--- src/rtl/axi_lite_arbiter.sv ---
`default_nettype none
// ============================================================================
// Module : axi_lite_arbiter
// Two-requester round-robin arbiter sharing one AXI4-Lite manager port.
// Rev    : 1.0
// ============================================================================
module axi_lite_arbiter #(
  parameter int ADDR_WIDTH = 32,
  parameter int DATA_WIDTH = 32
) (
  input  logic                      xdma_axi_aclk,
  input  logic                      xdma_axi_aresetn,
  // requester 0
  input  logic                      S0_AXI_LITE_awvalid,
  input  logic [ADDR_WIDTH-1:0]     S0_AXI_LITE_awaddr,
  input  logic [2:0]                S0_AXI_LITE_awprot,
  output logic                      S0_AXI_LITE_awready,
  input  logic                      S0_AXI_LITE_wvalid,
  input  logic [DATA_WIDTH-1:0]     S0_AXI_LITE_wdata,
  input  logic [DATA_WIDTH/8-1:0]   S0_AXI_LITE_wstrb,
  output logic                      S0_AXI_LITE_wready,
  output logic                      S0_AXI_LITE_bvalid,
  output logic [1:0]                S0_AXI_LITE_bresp,
  input  logic                      S0_AXI_LITE_bready,
  input  logic                      S0_AXI_LITE_arvalid,
  input  logic [ADDR_WIDTH-1:0]     S0_AXI_LITE_araddr,
  input  logic [2:0]                S0_AXI_LITE_arprot,
  output logic                      S0_AXI_LITE_arready,
  output logic                      S0_AXI_LITE_rvalid,
  output logic [DATA_WIDTH-1:0]     S0_AXI_LITE_rdata,
  output logic [1:0]                S0_AXI_LITE_rresp,
  input  logic                      S0_AXI_LITE_rready,
  // requester 1
  input  logic                      S1_AXI_LITE_awvalid,
  input  logic [ADDR_WIDTH-1:0]     S1_AXI_LITE_awaddr,
  input  logic [2:0]                S1_AXI_LITE_awprot,
  output logic                      S1_AXI_LITE_awready,
  input  logic                      S1_AXI_LITE_wvalid,
  input  logic [DATA_WIDTH-1:0]     S1_AXI_LITE_wdata,
  input  logic [DATA_WIDTH/8-1:0]   S1_AXI_LITE_wstrb,
  output logic                      S1_AXI_LITE_wready,
  output logic                      S1_AXI_LITE_bvalid,
  output logic [1:0]                S1_AXI_LITE_bresp,
  input  logic                      S1_AXI_LITE_bready,
  input  logic                      S1_AXI_LITE_arvalid,
  input  logic [ADDR_WIDTH-1:0]     S1_AXI_LITE_araddr,
  input  logic [2:0]                S1_AXI_LITE_arprot,
  output logic                      S1_AXI_LITE_arready,
  output logic                      S1_AXI_LITE_rvalid,
  output logic [DATA_WIDTH-1:0]     S1_AXI_LITE_rdata,
  output logic [1:0]                S1_AXI_LITE_rresp,
  input  logic                      S1_AXI_LITE_rready,
  // shared manager port
  output logic                      M_AXI_LITE_awvalid,
  output logic [ADDR_WIDTH-1:0]     M_AXI_LITE_awaddr,
  output logic [2:0]                M_AXI_LITE_awprot,
  input  logic                      M_AXI_LITE_awready,
  output logic                      M_AXI_LITE_wvalid,
  output logic [DATA_WIDTH-1:0]     M_AXI_LITE_wdata,
  output logic [DATA_WIDTH/8-1:0]   M_AXI_LITE_wstrb,
  input  logic                      M_AXI_LITE_wready,
  input  logic                      M_AXI_LITE_bvalid,
  input  logic [1:0]                M_AXI_LITE_bresp,
  output logic                      M_AXI_LITE_bready,
  output logic                      M_AXI_LITE_arvalid,
  output logic [ADDR_WIDTH-1:0]     M_AXI_LITE_araddr,
  output logic [2:0]                M_AXI_LITE_arprot,
  input  logic                      M_AXI_LITE_arready,
  input  logic                      M_AXI_LITE_rvalid,
  input  logic [DATA_WIDTH-1:0]     M_AXI_LITE_rdata,
  input  logic [1:0]                M_AXI_LITE_rresp,
  output logic                      M_AXI_LITE_rready,
  // status
  output logic [1:0]                grant,
  output logic                      busy
);

  localparam int STRB_WIDTH = DATA_WIDTH / 8;

  typedef enum logic [2:0] {
    IDLE    = 3'd0,
    WR_ADDR = 3'd1,
    WR_RESP = 3'd2,
    RD_ADDR = 3'd3,
    RD_DATA = 3'd4
  } state_t;

  state_t     state, state_nxt;
  logic [1:0] grant_q, grant_nxt;
  logic       last_q, last_nxt;
  logic       aw_done, aw_done_nxt;
  logic       w_done, w_done_nxt;

  // requester inputs gathered into index-able vectors
  logic [1:0]                  s_awvalid, s_wvalid, s_bready, s_arvalid, s_rready;
  logic [1:0][ADDR_WIDTH-1:0]  s_awaddr, s_araddr;
  logic [1:0][2:0]             s_awprot, s_arprot;
  logic [1:0][DATA_WIDTH-1:0]  s_wdata;
  logic [1:0][STRB_WIDTH-1:0]  s_wstrb;

  assign s_awvalid = {S1_AXI_LITE_awvalid, S0_AXI_LITE_awvalid};
  assign s_wvalid  = {S1_AXI_LITE_wvalid,  S0_AXI_LITE_wvalid};
  assign s_bready  = {S1_AXI_LITE_bready,  S0_AXI_LITE_bready};
  assign s_arvalid = {S1_AXI_LITE_arvalid, S0_AXI_LITE_arvalid};
  assign s_rready  = {S1_AXI_LITE_rready,  S0_AXI_LITE_rready};
  assign s_awaddr  = {S1_AXI_LITE_awaddr,  S0_AXI_LITE_awaddr};
  assign s_araddr  = {S1_AXI_LITE_araddr,  S0_AXI_LITE_araddr};
  assign s_awprot  = {S1_AXI_LITE_awprot,  S0_AXI_LITE_awprot};
  assign s_arprot  = {S1_AXI_LITE_arprot,  S0_AXI_LITE_arprot};
  assign s_wdata   = {S1_AXI_LITE_wdata,   S0_AXI_LITE_wdata};
  assign s_wstrb   = {S1_AXI_LITE_wstrb,   S0_AXI_LITE_wstrb};

  logic [1:0] req;
  logic       pick;
  logic       sel;

  assign req = s_awvalid | s_arvalid;
  // on a tie the requester that was not served last wins
  assign pick = (req == 2'b11) ? ~last_q : req[1];
  assign sel  = grant_q[1];

  // forwarded responses toward the granted requester
  logic                  fwd_awready, fwd_wready, fwd_bvalid, fwd_arready, fwd_rvalid;
  logic [1:0]            fwd_bresp, fwd_rresp;
  logic [DATA_WIDTH-1:0] fwd_rdata;

  always_ff @(posedge xdma_axi_aclk or negedge xdma_axi_aresetn) begin
    if (!xdma_axi_aresetn) begin
      state   <= IDLE;
      grant_q <= 2'b00;
      last_q  <= 1'b1;
      aw_done <= 1'b0;
      w_done  <= 1'b0;
    end else begin
      state   <= state_nxt;
      grant_q <= grant_nxt;
      last_q  <= last_nxt;
      aw_done <= aw_done_nxt;
      w_done  <= w_done_nxt;
    end
  end

  always_comb begin
    state_nxt   = state;
    grant_nxt   = grant_q;
    last_nxt    = last_q;
    aw_done_nxt = aw_done;
    w_done_nxt  = w_done;

    M_AXI_LITE_awvalid = 1'b0;
    M_AXI_LITE_wvalid  = 1'b0;
    M_AXI_LITE_bready  = 1'b0;
    M_AXI_LITE_arvalid = 1'b0;
    M_AXI_LITE_rready  = 1'b0;

    fwd_awready = 1'b0;
    fwd_wready  = 1'b0;
    fwd_bvalid  = 1'b0;
    fwd_bresp   = 2'b00;
    fwd_arready = 1'b0;
    fwd_rvalid  = 1'b0;
    fwd_rdata   = '0;
    fwd_rresp   = 2'b00;

    case (state)
      IDLE: begin
        if (|req) begin
          grant_nxt = pick ? 2'b10 : 2'b01;
          state_nxt = s_awvalid[pick] ? WR_ADDR : RD_ADDR;
        end
      end

      WR_ADDR: begin
        M_AXI_LITE_awvalid = s_awvalid[sel] & ~aw_done;
        M_AXI_LITE_wvalid  = s_wvalid[sel] & ~w_done;
        fwd_awready        = M_AXI_LITE_awready & ~aw_done;
        fwd_wready         = M_AXI_LITE_wready & ~w_done;
        aw_done_nxt        = aw_done | (M_AXI_LITE_awvalid & M_AXI_LITE_awready);
        w_done_nxt         = w_done | (M_AXI_LITE_wvalid & M_AXI_LITE_wready);
        if (aw_done_nxt && w_done_nxt) begin
          state_nxt   = WR_RESP;
          aw_done_nxt = 1'b0;
          w_done_nxt  = 1'b0;
        end
      end

      WR_RESP: begin
        M_AXI_LITE_bready = s_bready[sel];
        fwd_bvalid        = M_AXI_LITE_bvalid;
        fwd_bresp         = M_AXI_LITE_bresp;
        if (M_AXI_LITE_bvalid && s_bready[sel]) begin
          state_nxt = IDLE;
          grant_nxt = 2'b00;
          last_nxt  = sel;
        end
      end

      RD_ADDR: begin
        M_AXI_LITE_arvalid = s_arvalid[sel];
        fwd_arready        = M_AXI_LITE_arready;
        if (s_arvalid[sel] && M_AXI_LITE_arready) begin
          state_nxt = RD_DATA;
        end
      end

      RD_DATA: begin
        M_AXI_LITE_rready = s_rready[sel];
        fwd_rvalid        = M_AXI_LITE_rvalid;
        fwd_rdata         = M_AXI_LITE_rdata;
        fwd_rresp         = M_AXI_LITE_rresp;
        if (M_AXI_LITE_rvalid && s_rready[sel]) begin
          state_nxt = IDLE;
          grant_nxt = 2'b00;
          last_nxt  = sel;
        end
      end

      default: begin
        state_nxt = IDLE;
        grant_nxt = 2'b00;
      end
    endcase
  end

  // payloads follow the owner; they only matter while the matching valid is high
  assign M_AXI_LITE_awaddr = s_awaddr[sel];
  assign M_AXI_LITE_awprot = s_awprot[sel];
  assign M_AXI_LITE_wdata  = s_wdata[sel];
  assign M_AXI_LITE_wstrb  = s_wstrb[sel];
  assign M_AXI_LITE_araddr = s_araddr[sel];
  assign M_AXI_LITE_arprot = s_arprot[sel];

  logic [1:0]                 s_awready, s_wready, s_bvalid, s_arready, s_rvalid;
  logic [1:0][1:0]            s_bresp, s_rresp;
  logic [1:0][DATA_WIDTH-1:0] s_rdata;

  for (genvar n = 0; n < 2; n++) begin : g_sub
    assign s_awready[n] = grant_q[n] & fwd_awready;
    assign s_wready[n]  = grant_q[n] & fwd_wready;
    assign s_bvalid[n]  = grant_q[n] & fwd_bvalid;
    assign s_arready[n] = grant_q[n] & fwd_arready;
    assign s_rvalid[n]  = grant_q[n] & fwd_rvalid;
    assign s_bresp[n]   = grant_q[n] ? fwd_bresp : 2'b00;
    assign s_rresp[n]   = grant_q[n] ? fwd_rresp : 2'b00;
    assign s_rdata[n]   = grant_q[n] ? fwd_rdata : '0;
  end

  assign S0_AXI_LITE_awready = s_awready[0];
  assign S0_AXI_LITE_wready  = s_wready[0];
  assign S0_AXI_LITE_bvalid  = s_bvalid[0];
  assign S0_AXI_LITE_bresp   = s_bresp[0];
  assign S0_AXI_LITE_arready = s_arready[0];
  assign S0_AXI_LITE_rvalid  = s_rvalid[0];
  assign S0_AXI_LITE_rdata   = s_rdata[0];
  assign S0_AXI_LITE_rresp   = s_rresp[0];

  assign S1_AXI_LITE_awready = s_awready[1];
  assign S1_AXI_LITE_wready  = s_wready[1];
  assign S1_AXI_LITE_bvalid  = s_bvalid[1];
  assign S1_AXI_LITE_bresp   = s_bresp[1];
  assign S1_AXI_LITE_arready = s_arready[1];
  assign S1_AXI_LITE_rvalid  = s_rvalid[1];
  assign S1_AXI_LITE_rdata   = s_rdata[1];
  assign S1_AXI_LITE_rresp   = s_rresp[1];

  assign grant = grant_q;
  assign busy  = (state != IDLE);

endmodule
`default_nettype wire

--- config.mk ---
export PLATFORM = ihp-sg13g2
export DESIGN_NAME = axi_lite_arbiter
export DESIGN_NICKNAME = d
export VERILOG_FILES = /design/src/rtl/axi_lite_arbiter.sv
export SDC_FILE = /design/constraint.sdc
export NUM_CORES = 1
export LEC_CHECK = 0
export BUFFER_PORTS_ARGS = -buffer_cell sg13g2_buf_4
export CAP_MARGIN = 10
export CORE_ASPECT_RATIO = 0.5
export CORE_MARGIN = 20
export CORE_UTILIZATION = 33
export DETAILED_ROUTE_END_ITERATION = 6
export GPL_ROUTABILITY_DRIVEN = 1
export GPL_TIMING_DRIVEN = 0
export PLACE_DENSITY_LB_ADDON = 0.1
export SYNTH_ARGS = -nofsm -noshare
export SYNTH_HDL_FRONTEND = slang
export SYNTH_SLANG_ARGS = --single-unit
--- constraint.sdc ---
create_clock -name xdma_axi_aclk -period 2.67 [get_ports xdma_axi_aclk]
set_clock_uncertainty 0.2 [all_clocks]
set_input_delay 0.534 -clock xdma_axi_aclk [delete_from_list [all_inputs] [get_ports xdma_axi_aclk]]
set_output_delay 0.534 -clock xdma_axi_aclk [all_outputs]
set_load 0.01 [all_outputs]
==> results_dict.tcl, run 1 <==
set metrics [dict create \
    io_pins 461 \
    synth_seq_area_share 0.0927 \
    ys_types 28 \
    die_w_um 200 \
    synth_common_cells "mux2_1, and2_1, buf_2" \
    status "did not finish" \
    initial_utilization 0.350 \
    synth_area_leaders "mux2_1, and2_1, dfrbpq_1" \
    ys_warn_count 1 \
    synth_fp_nets 560 \
    avgSynthCellArea_sq_um 14.3 \
    synth_most_common_cell "mux2_1" \
    syn_inst 295 \
    portBuffers 460 \
    stop_stage "3_3_place_gp" \
    yosysTopAreaCell "mux2_1" \
    rows 20 \
    synth-seq-cells 8 \
    die_y_um 120 \
    tool.error "[ERROR FLW-0024] Place density exceeds 1.0 (current PLACE_DENSITY_LB_ADDON =  0.1). Please check if the value of  PLACE_DENSITY_LB_ADDON is between 0 and 0.99." \
    synth_flop_cell "dfrbpq_1" \
    synth_top_area_share 0.489 \
    netlist_area_sq_um 4230 \
]
==> cell families after synthesis <==
kind of cell    count (synthesis)  share of synthesized area
mux                           115                      0.494
buf+inv                        30                     0.0966
flops                           8                     0.0927
simple gates                  124                      0.271
compound gates                 18                     0.0459
==> inputs of run 2 (changes only) <==
CORE_ASPECT_RATIO = not set   (was 0.5)
CORE_UTILIZATION = 20   (was 33)
PLACE_DENSITY_LB_ADDON = 0.15   (was 0.1)
==> run 2 against run 1 <==
- the run now ends clean
- synthesized cell count unchanged
- synthesized area unchanged
==> results_dict.tcl, run 2 <==
set metrics [dict create \
    grt_overflow 0 \
    peakVddDrop_uv 3020 \
    critical_path.n_buffers_inverters 7 \
    portBuffers 460 \
    grt_max_degree 9 \
    critPathKind "reg -> out" \
    cts_tree "built" \
    finalSetupViolations 0 \
    relSlewSlack 0.901 \
    hold_path_class "reg -> reg" \
    dp_hpwl_mm 27.6 \
    cts_resized 0 \
    ys_types 28 \
    die_area_sq_um 34400 \
    period_share 0.897 \
    path_clk_slew_ns 0.02 \
    finalMaxSlewViolations 0 \
    synth_fp_nets 560 \
    yosysTopAreaCell "mux2_1" \
    grt_pass1_wl_mm 39.0 \
    core_area_sq_um 20300 \
    wl_per_cell_um 37.6 \
    gp_congestion 0.737 \
    ctsHoldBuffers 0 \
    cp_common_cell "buf_1" \
    p_leak_nw 716 \
    crit_path_max_fanout 8 \
    avgSynthCellArea_sq_um 14.3 \
    layout-drive-gt1-share 0.629 \
    clockBufferDepth 2 \
    synth_seq_area_share 0.0927 \
    multiInputGateArea_sq_um 3430 \
    ys_warn_count 1 \
    avgViaCountPerCell 4.85 \
    rows 37 \
    tns_ns 0 \
    die_w_um 185 \
    syn_inst 295 \
    drv_fanout 0 \
    num_vias 3779 \
    required_ns 1.94 \
    seq_area_sq_um 392 \
    initial_utilization 0.209 \
    crit_arrival_ns 1.66 \
    fmax_ghz 0.418 \
    cp_top_family "buffers and inverters" \
    status "completed" \
    die_y_um 185 \
    cts_setup_buffers 0 \
    numCtsBuffers 3 \
    grt_pass1_vias 4176 \
    finalNetCount 1046 \
    drtIter0Drc 100 \
    io_pins 461 \
    synth_flop_cell "dfrbpq_1" \
    synth_most_common_cell "mux2_1" \
    crit_path_cell_trace "buf_16, buf_1, buf_2, buf_1, buf_1, buf_1, and4_1, buf_4" \
    cts_root_buffer "buf_8" \
    first_pass_iters 4 \
    drc 0 \
    cp-end-kind "output pin" \
    synth_common_cells "mux2_1, and2_1, buf_2" \
    diodes 0 \
    synth-seq-cells 8 \
    syn2layout_area_growth_pct 163 \
    maxCapViolations 0 \
    rsz0062_at_grt "no" \
    worstMarginPinSlew_ns 0.248 \
    grt_util_all_layers 0.109 \
    p_per_area_nw_per_um2 210 \
    worstSkewPairLatency_ns 0.12 \
    final_common_cell "buf_4" \
    antenna_found_initial 0 \
    post-place-ws_ns 0.358 \
    power_w 0.00233 \
    synth_area_leaders "mux2_1, and2_1, dfrbpq_1" \
    start_kind "flip-flop" \
    ant_nets 0 \
    finalCriticalPeriod_ns 2.39 \
    cts_sinks 8 \
    timing.final.ws_setup_ns 0.276 \
    layout_common_cells "buf_4, mux2_1, and2_1, buf_1, buf_8" \
    wl_mm 29.3 \
    synth_top_area_share 0.489 \
    htree_levels 1 \
    slowest_delay_ns 0.23 \
    top_register "state" \
    tap_cells 0 \
    netlist_area_sq_um 4230 \
    largest_reg_flops 3 \
    slowest_stage "buf_1" \
    hold_viol 0 \
    fillers 1115 \
]
run 2: cell counts after synthesis:
No cell type changed its count.
run 2: per-stage QoR:
stage | hold WS (ns) | instance area, sq um | utilization | instances
after floorplan | 0.0828 | 4230 | - | 295
after global placement | 0.108 | 10900 | 0.538 | 755
after detailed placement | 0.111 | 11100 | 0.545 | 776
after CTS | 0.119 | 11100 | 0.549 | 779
after global routing | 0.132 | 11100 | 0.549 | 779
final | 0.113 | 11100 | 0.549 | 779
run 2: layout make-up:
type                       instances  area share
clock buffer                       3     0.00636
timing repair buffer             481       0.614
buffer                            25      0.0342
sequential                         8      0.0352
inverter                           5     0.00245
multi-input combinational        257       0.308
run 2: cells by family (layout without fill, tap and decap cells):
family,count (synthesis),in the layout,synth area share
mux,115,115,0.494
buf+inv,30,514,0.0966
compound gates,18,18,0.0459
flops,8,8,0.0927
simple gates,124,124,0.271
run 2: path summary, 6_finish.rpt:
path	start	to	slack, ns	cells after the start
min in group asynchronous	xdma_axi_aresetn	state[1]	0.44	1
worst max-delay path	grant[1]	S1_AXI_LITE_arready	0.28	8
max in group asynchronous	xdma_axi_aresetn	state[0]	1.81	1
worst max register to register	grant[1]	grant[1]	0.97	8
worst min-delay path	last_q	last_q	0.11	1
worst min register to register	last_q	last_q	0.11	1
run 2: per-layer routing:
layer | up-vias | global-route usage | routed length (um)
Metal5 | - | 0 | 0
Metal4 | 0 | 0 | 108
Metal3 | 26 | 0.180 | 13700
Metal2 | 1755 | 0.265 | 15400
Metal1 | 1998 | - | -
run 2: where the power goes:
| part | internal [W] | switching [W] |
|---|---|---|
| Sequential | 0.000236 | 0.0000261 |
| Clock | 0.0000825 | 0.0000336 |
| Combinational | 0.00120 | 0.000756 |
| Total | 0.00152 | 0.000816 |
Power figures use the tool's default switching activity.
==> inputs of run 3 (changes only) <==
CTS_BUF_LIST = sg13g2_buf_16   (was not set)
TNS_END_PERCENT = 10   (was not set)
==> run 3 against run 2 <==
- largest power group unchanged
- critical path type unchanged
- global-route usage about the same
- wire length decreased by 0.14%
- power rose by 3.9%
- worst hold slack better by 0.0016 ns
- die area did not move
- combinational power barely moved
- fmax hardly changed
- clock-buffer cell count stayed put
- final cell count did not move
- critical endpoint unchanged
- via count shrank 0.64%
- clock power up 77%
- sequential power about the same
==> results_dict.tcl, run 3 (synthesis gave the netlist of run 2 again) <==
set metrics [dict create \
    status "completed" \
    power_frac_comb 0.806 \
    ff2ff_path_depth 8 \
    fmax_ghz 0.417 \
    fin_area_sq_um 11200 \
    layout_common_cells "buf_4, mux2_1, and2_1, buf_1, buf_2" \
    drtIter0Drc 116 \
    drv_fanout 0 \
    switchingPower_w 0.000826 \
    timing.final.ws_setup_ns 0.274 \
    ctsHoldBuffers 0 \
    hold_path_class "reg -> reg" \
    fillers 1107 \
    rsz0062_at_grt "no" \
    p_leak_nw 715 \
    cp-end-kind "output pin" \
    largest_reg_flops 3 \
    cts_sinks 8 \
    drc 0 \
    required_ns 1.94 \
    die_y_um 185 \
    hold_viol 0 \
    p_per_area_nw_per_um2 217 \
    worstSkewPairLatency_ns 0.12 \
    rows 37 \
    cts_root_buffer "buf_16" \
    numCtsBuffers 3 \
    period_share 0.897 \
    crit_path_cell_trace "buf_16, buf_1, buf_2, buf_1, buf_1, buf_1, and4_1, buf_4" \
    clock_power_share 0.085 \
    cts_setup_buffers 0 \
    placed_cell_area_sq_um 11100 \
    relSlewSlack 0.901 \
    grt_max_degree 9 \
    portBuffers 460 \
    finalNetCount 1046 \
    die_area_sq_um 34400 \
    grt_util_all_layers 0.109 \
    htree_levels 1 \
    slowest_stage "buf_1" \
    layout-drive-gt1-share 0.629 \
    finalMaxSlewViolations 0 \
    grt_pass1_vias 4178 \
    tns_ns 0 \
    syn2layout_area_growth_pct 165 \
    grt_overflow 0 \
    cp_common_cell "buf_1" \
    slowest_delay_ns 0.24 \
    diodes 0 \
    crit_arrival_ns 1.66 \
    final_cell_count_no_fill 779 \
    wl_metal2_mm 15.4 \
    initial_utilization 0.209 \
    worstMarginPinSlew_ns 0.248 \
    core_area_sq_um 20300 \
    switching_share 0.341 \
    top_register "state" \
    clockBufferDepth 2 \
    hold_path_depth 1 \
    avgViaCountPerCell 4.82 \
    final_common_cell "buf_4" \
    start_kind "flip-flop" \
    wl_metal3_mm 13.7 \
    critPathKind "reg -> out" \
    post-place-ws_ns 0.358 \
    grt_pass1_wl_mm 39.0 \
    internal_power_w 0.00160 \
    antenna_found_initial 0 \
    finalCriticalPeriod_ns 2.40 \
    wl_mm 29.2 \
    die_w_um 185 \
    place_inst 776 \
    finalSetupViolations 0 \
    path_clk_slew_ns 0.02 \
    cts_resized 0 \
    gp_congestion 0.737 \
    wl_per_cell_um 37.5 \
    first_pass_iters 4 \
    maxCapViolations 0 \
    num_vias 3755 \
    ant_nets 0 \
    cts_tree "built" \
    p_seq_frac 0.108 \
    peakVddDrop_uv 3020 \
    io_pins 461 \
    crit_path_max_fanout 8 \
    dp_hpwl_mm 27.6 \
    wl_metal4_um 124 \
    holdWs_ns 0.115 \
    tap_cells 0 \
]
run 3: final timing paths:
check                                      start             endpoint  slack, ns
worst max-delay path                    grant[1]  S1_AXI_LITE_arready       0.27
worst min-delay path                      last_q               last_q       0.12
worst max register to register          grant[1]             grant[1]       0.96
worst min register to register            last_q               last_q       0.12
max in group asynchronous       xdma_axi_aresetn             state[0]       1.80
min in group asynchronous       xdma_axi_aresetn             state[1]       0.44
run 3: metal layers:
metal	track usage	vias up	part of all wire
Metal4	0	0	0.0042
Metal5	0	-	0
Metal2	0.263	1734	0.53
Metal3	0.180	24	0.47
Metal1	-	1997	-
run 3: through the flow:
step | util | total power (W)
after floorplan | - | 0.00123
after global placement | 0.538 | 0.00216
after detailed placement | 0.545 | 0.00223
after CTS | 0.552 | 0.00244
after global routing | 0.552 | 0.00256
final | 0.552 | 0.00243
run 3: critical path: cells and delay by family (launching register included):
family	cells	cell delay, ns
AND/OR/NAND/NOR	1	0.20
flip-flops	1	0.22
buffers and inverters	7	1.10
run 3: area by class of cell:
type	instances	area, sq um	area share
plain buffers	25	381	0.0340
inverters	5	27.2	0.00243
flip-flops and latches	8	392	0.0350
repair buffers	481	6830	0.610
clock buffers	3	136	0.0122
multi-input cells	257	3430	0.306
run 3: power by group through the flow:
stage / combinational [W] / clock (W) / sequential (W)
2_1_floorplan: 0.000972 / 0 / 0.000257
3_3_place_gp: 0.00189 / 0 / 0.000262
3_5_place_dp: 0.00197 / 0 / 0.000264
4_1_cts: 0.00197 / 0.000209 / 0.000263
5_1_grt: 0.00207 / 0.000214 / 0.000268
6_report: 0.00196 / 0.000207 / 0.000263
==> inputs of run 4 (changes only) <==
CORE_ASPECT_RATIO = 1.2   (was not set)
==> run 4 against run 3 <==
- sequential power about the same
- register-to-register slack got worse by 0.02 ns
- via count decreased by 1.2%
- die area increased by 0.14%
- critical path depth unchanged
- global-route usage increased by 0.11 points
- worst hold slack got worse by 0.0045 ns
- largest cell class unchanged
- largest power group unchanged
==> results_dict.tcl, run 4 (synthesis gave the netlist of run 2 again) <==
set metrics [dict create \
    avgViaCountPerCell 4.76 \
    p_leak_nw 725 \
    final_cell_count_no_fill 779 \
    rsz0062_at_grt "no" \
    internal_power_w 0.00160 \
    antenna_found_initial 0 \
    dp_hpwl_mm 27.5 \
    grt_pass1_wl_mm 39.3 \
    top_register "state" \
    clock_power_share 0.085 \
    worstMarginPinSlew_ns 0.263 \
    tns_ns 0 \
    cts_resized 0 \
    rows 41 \
    p_per_area_nw_per_um2 217 \
    crit_arrival_ns 1.67 \
    layout-drive-gt1-share 0.629 \
    largest_reg_flops 3 \
    cts_sinks 8 \
    cp-end-kind "output pin" \
    grt_util_all_layers 0.110 \
    grt_max_degree 9 \
    maxCapViolations 0 \
    finalMaxSlewViolations 0 \
    initial_utilization 0.206 \
    drv_fanout 0 \
    tap_cells 0 \
    first_pass_iters 4 \
    status "completed" \
    switching_share 0.342 \
    ctsHoldBuffers 0 \
    slowest_stage "buf_1" \
    crit_path_max_fanout 8 \
    drtIter0Drc 104 \
    num_vias 3711 \
    finalNetCount 1046 \
    crit_path_cell_trace "buf_16, buf_1, buf_2, buf_1, buf_2, buf_1, mux2_1, buf_4" \
    fin_area_sq_um 11200 \
    cts_root_buffer "buf_16" \
    placed_cell_area_sq_um 11100 \
    wl_per_cell_um 37.6 \
    cp_common_cell "buf_1" \
    htree_levels 1 \
    critPathKind "reg -> out" \
    die_area_sq_um 34400 \
    core_area_sq_um 20500 \
    fillers 1154 \
    peakVddDrop_uv 3250 \
    wl_mm 29.3 \
    final_common_cell "buf_4" \
    hold_path_class "reg -> reg" \
    clockBufferDepth 2 \
    layout_common_cells "buf_4, mux2_1, and2_1, buf_1, buf_2" \
    cp_top_family "buffers and inverters" \
    wl_metal2_mm 15.1 \
    wl_metal4_um 405 \
    place_inst 776 \
    grt_overflow 0 \
    drc 0 \
    die_y_um 199 \
    ant_nets 0 \
    cts_tree "built" \
    io_pins 461 \
    die_w_um 173 \
    highest_layer "Metal4" \
    p_seq_frac 0.108 \
    syn2layout_area_growth_pct 165 \
    power_frac_comb 0.806 \
    required_ns 1.94 \
    numCtsBuffers 3 \
    cts_setup_buffers 0 \
    period_share 0.901 \
    worstSkewPairLatency_ns 0.12 \
    switchingPower_w 0.000832 \
    path_clk_slew_ns 0.02 \
    gp_congestion 0.723 \
    critical_path.n_buffers_inverters 7 \
    grt_pass1_vias 4216 \
    diodes 0 \
    hold_viol 0 \
    fmax_ghz 0.416 \
    relSlewSlack 0.895 \
    start_kind "flip-flop" \
    finalCriticalPeriod_ns 2.41 \
    wl_metal3_mm 13.7 \
    portBuffers 460 \
    finalSetupViolations 0 \
    slowest_delay_ns 0.24 \
]
-- run 4: cell counts in the layout (fill, tap and decap cells not counted) --
Identical to the previous run, type by type.
-- run 4: worst min-delay path, delay by kind of cell (launching register included) --
kind / cells / cell delay (ns)
buf+inv: 1 / 0.04
compound gates: 1 / 0.04
flops: 1 / 0.19
-- run 4: layer usage --
| layer | vias up | global-route usage |
|---|---|---|
| Metal5 | - | 0 |
| Metal4 | 0 | 0.00196 |
| Metal3 | 60 | 0.182 |
| Metal2 | 1654 | 0.263 |
| Metal1 | 1997 | - |
-- run 4: area by class of cell --
class | instances | area (sq um) | area share
repair buffers | 481 | 6830 | 0.610
multi-input cells | 257 | 3430 | 0.306
flip-flops and latches | 8 | 392 | 0.0350
plain buffers | 25 | 381 | 0.0340
clock buffers | 3 | 136 | 0.0122
inverters | 5 | 27.2 | 0.00243
-- run 4: through the flow --
stage	util	hold slack [ns]	power, W	setup slack, ns
floorplan	-	0.0828	0.00123	1.12
global placement	0.531	0.102	0.00216	0.889
detailed placement	0.539	0.104	0.00223	0.307
CTS	0.545	0.111	0.00245	0.173
global route	0.545	0.132	0.00256	0.0625
finish	0.545	0.111	0.00243	0.263
-- run 4: final timing paths --
path	endpoint	from	slack, ns	cells after the start
max in group asynchronous	last_q	xdma_axi_aresetn	1.81	1
min reg2reg	w_done	w_done	0.11	2
max	M_AXI_LITE_wdata[24]	grant[1]	0.26	8
min in group asynchronous	aw_done	xdma_axi_aresetn	0.43	1
max reg2reg	grant[1]	grant[1]	0.94	8
min	w_done	w_done	0.11	2
-- run 4: power by group through the flow --
stage               logic (W)  registers, W  clock network (W)
detailed placement    0.00197      0.000265                  0
floorplan            0.000972      0.000257                  0
global placement      0.00190      0.000263                  0
global route          0.00208      0.000269           0.000213
CTS                   0.00198      0.000265           0.000208
finish                0.00196      0.000263           0.000207
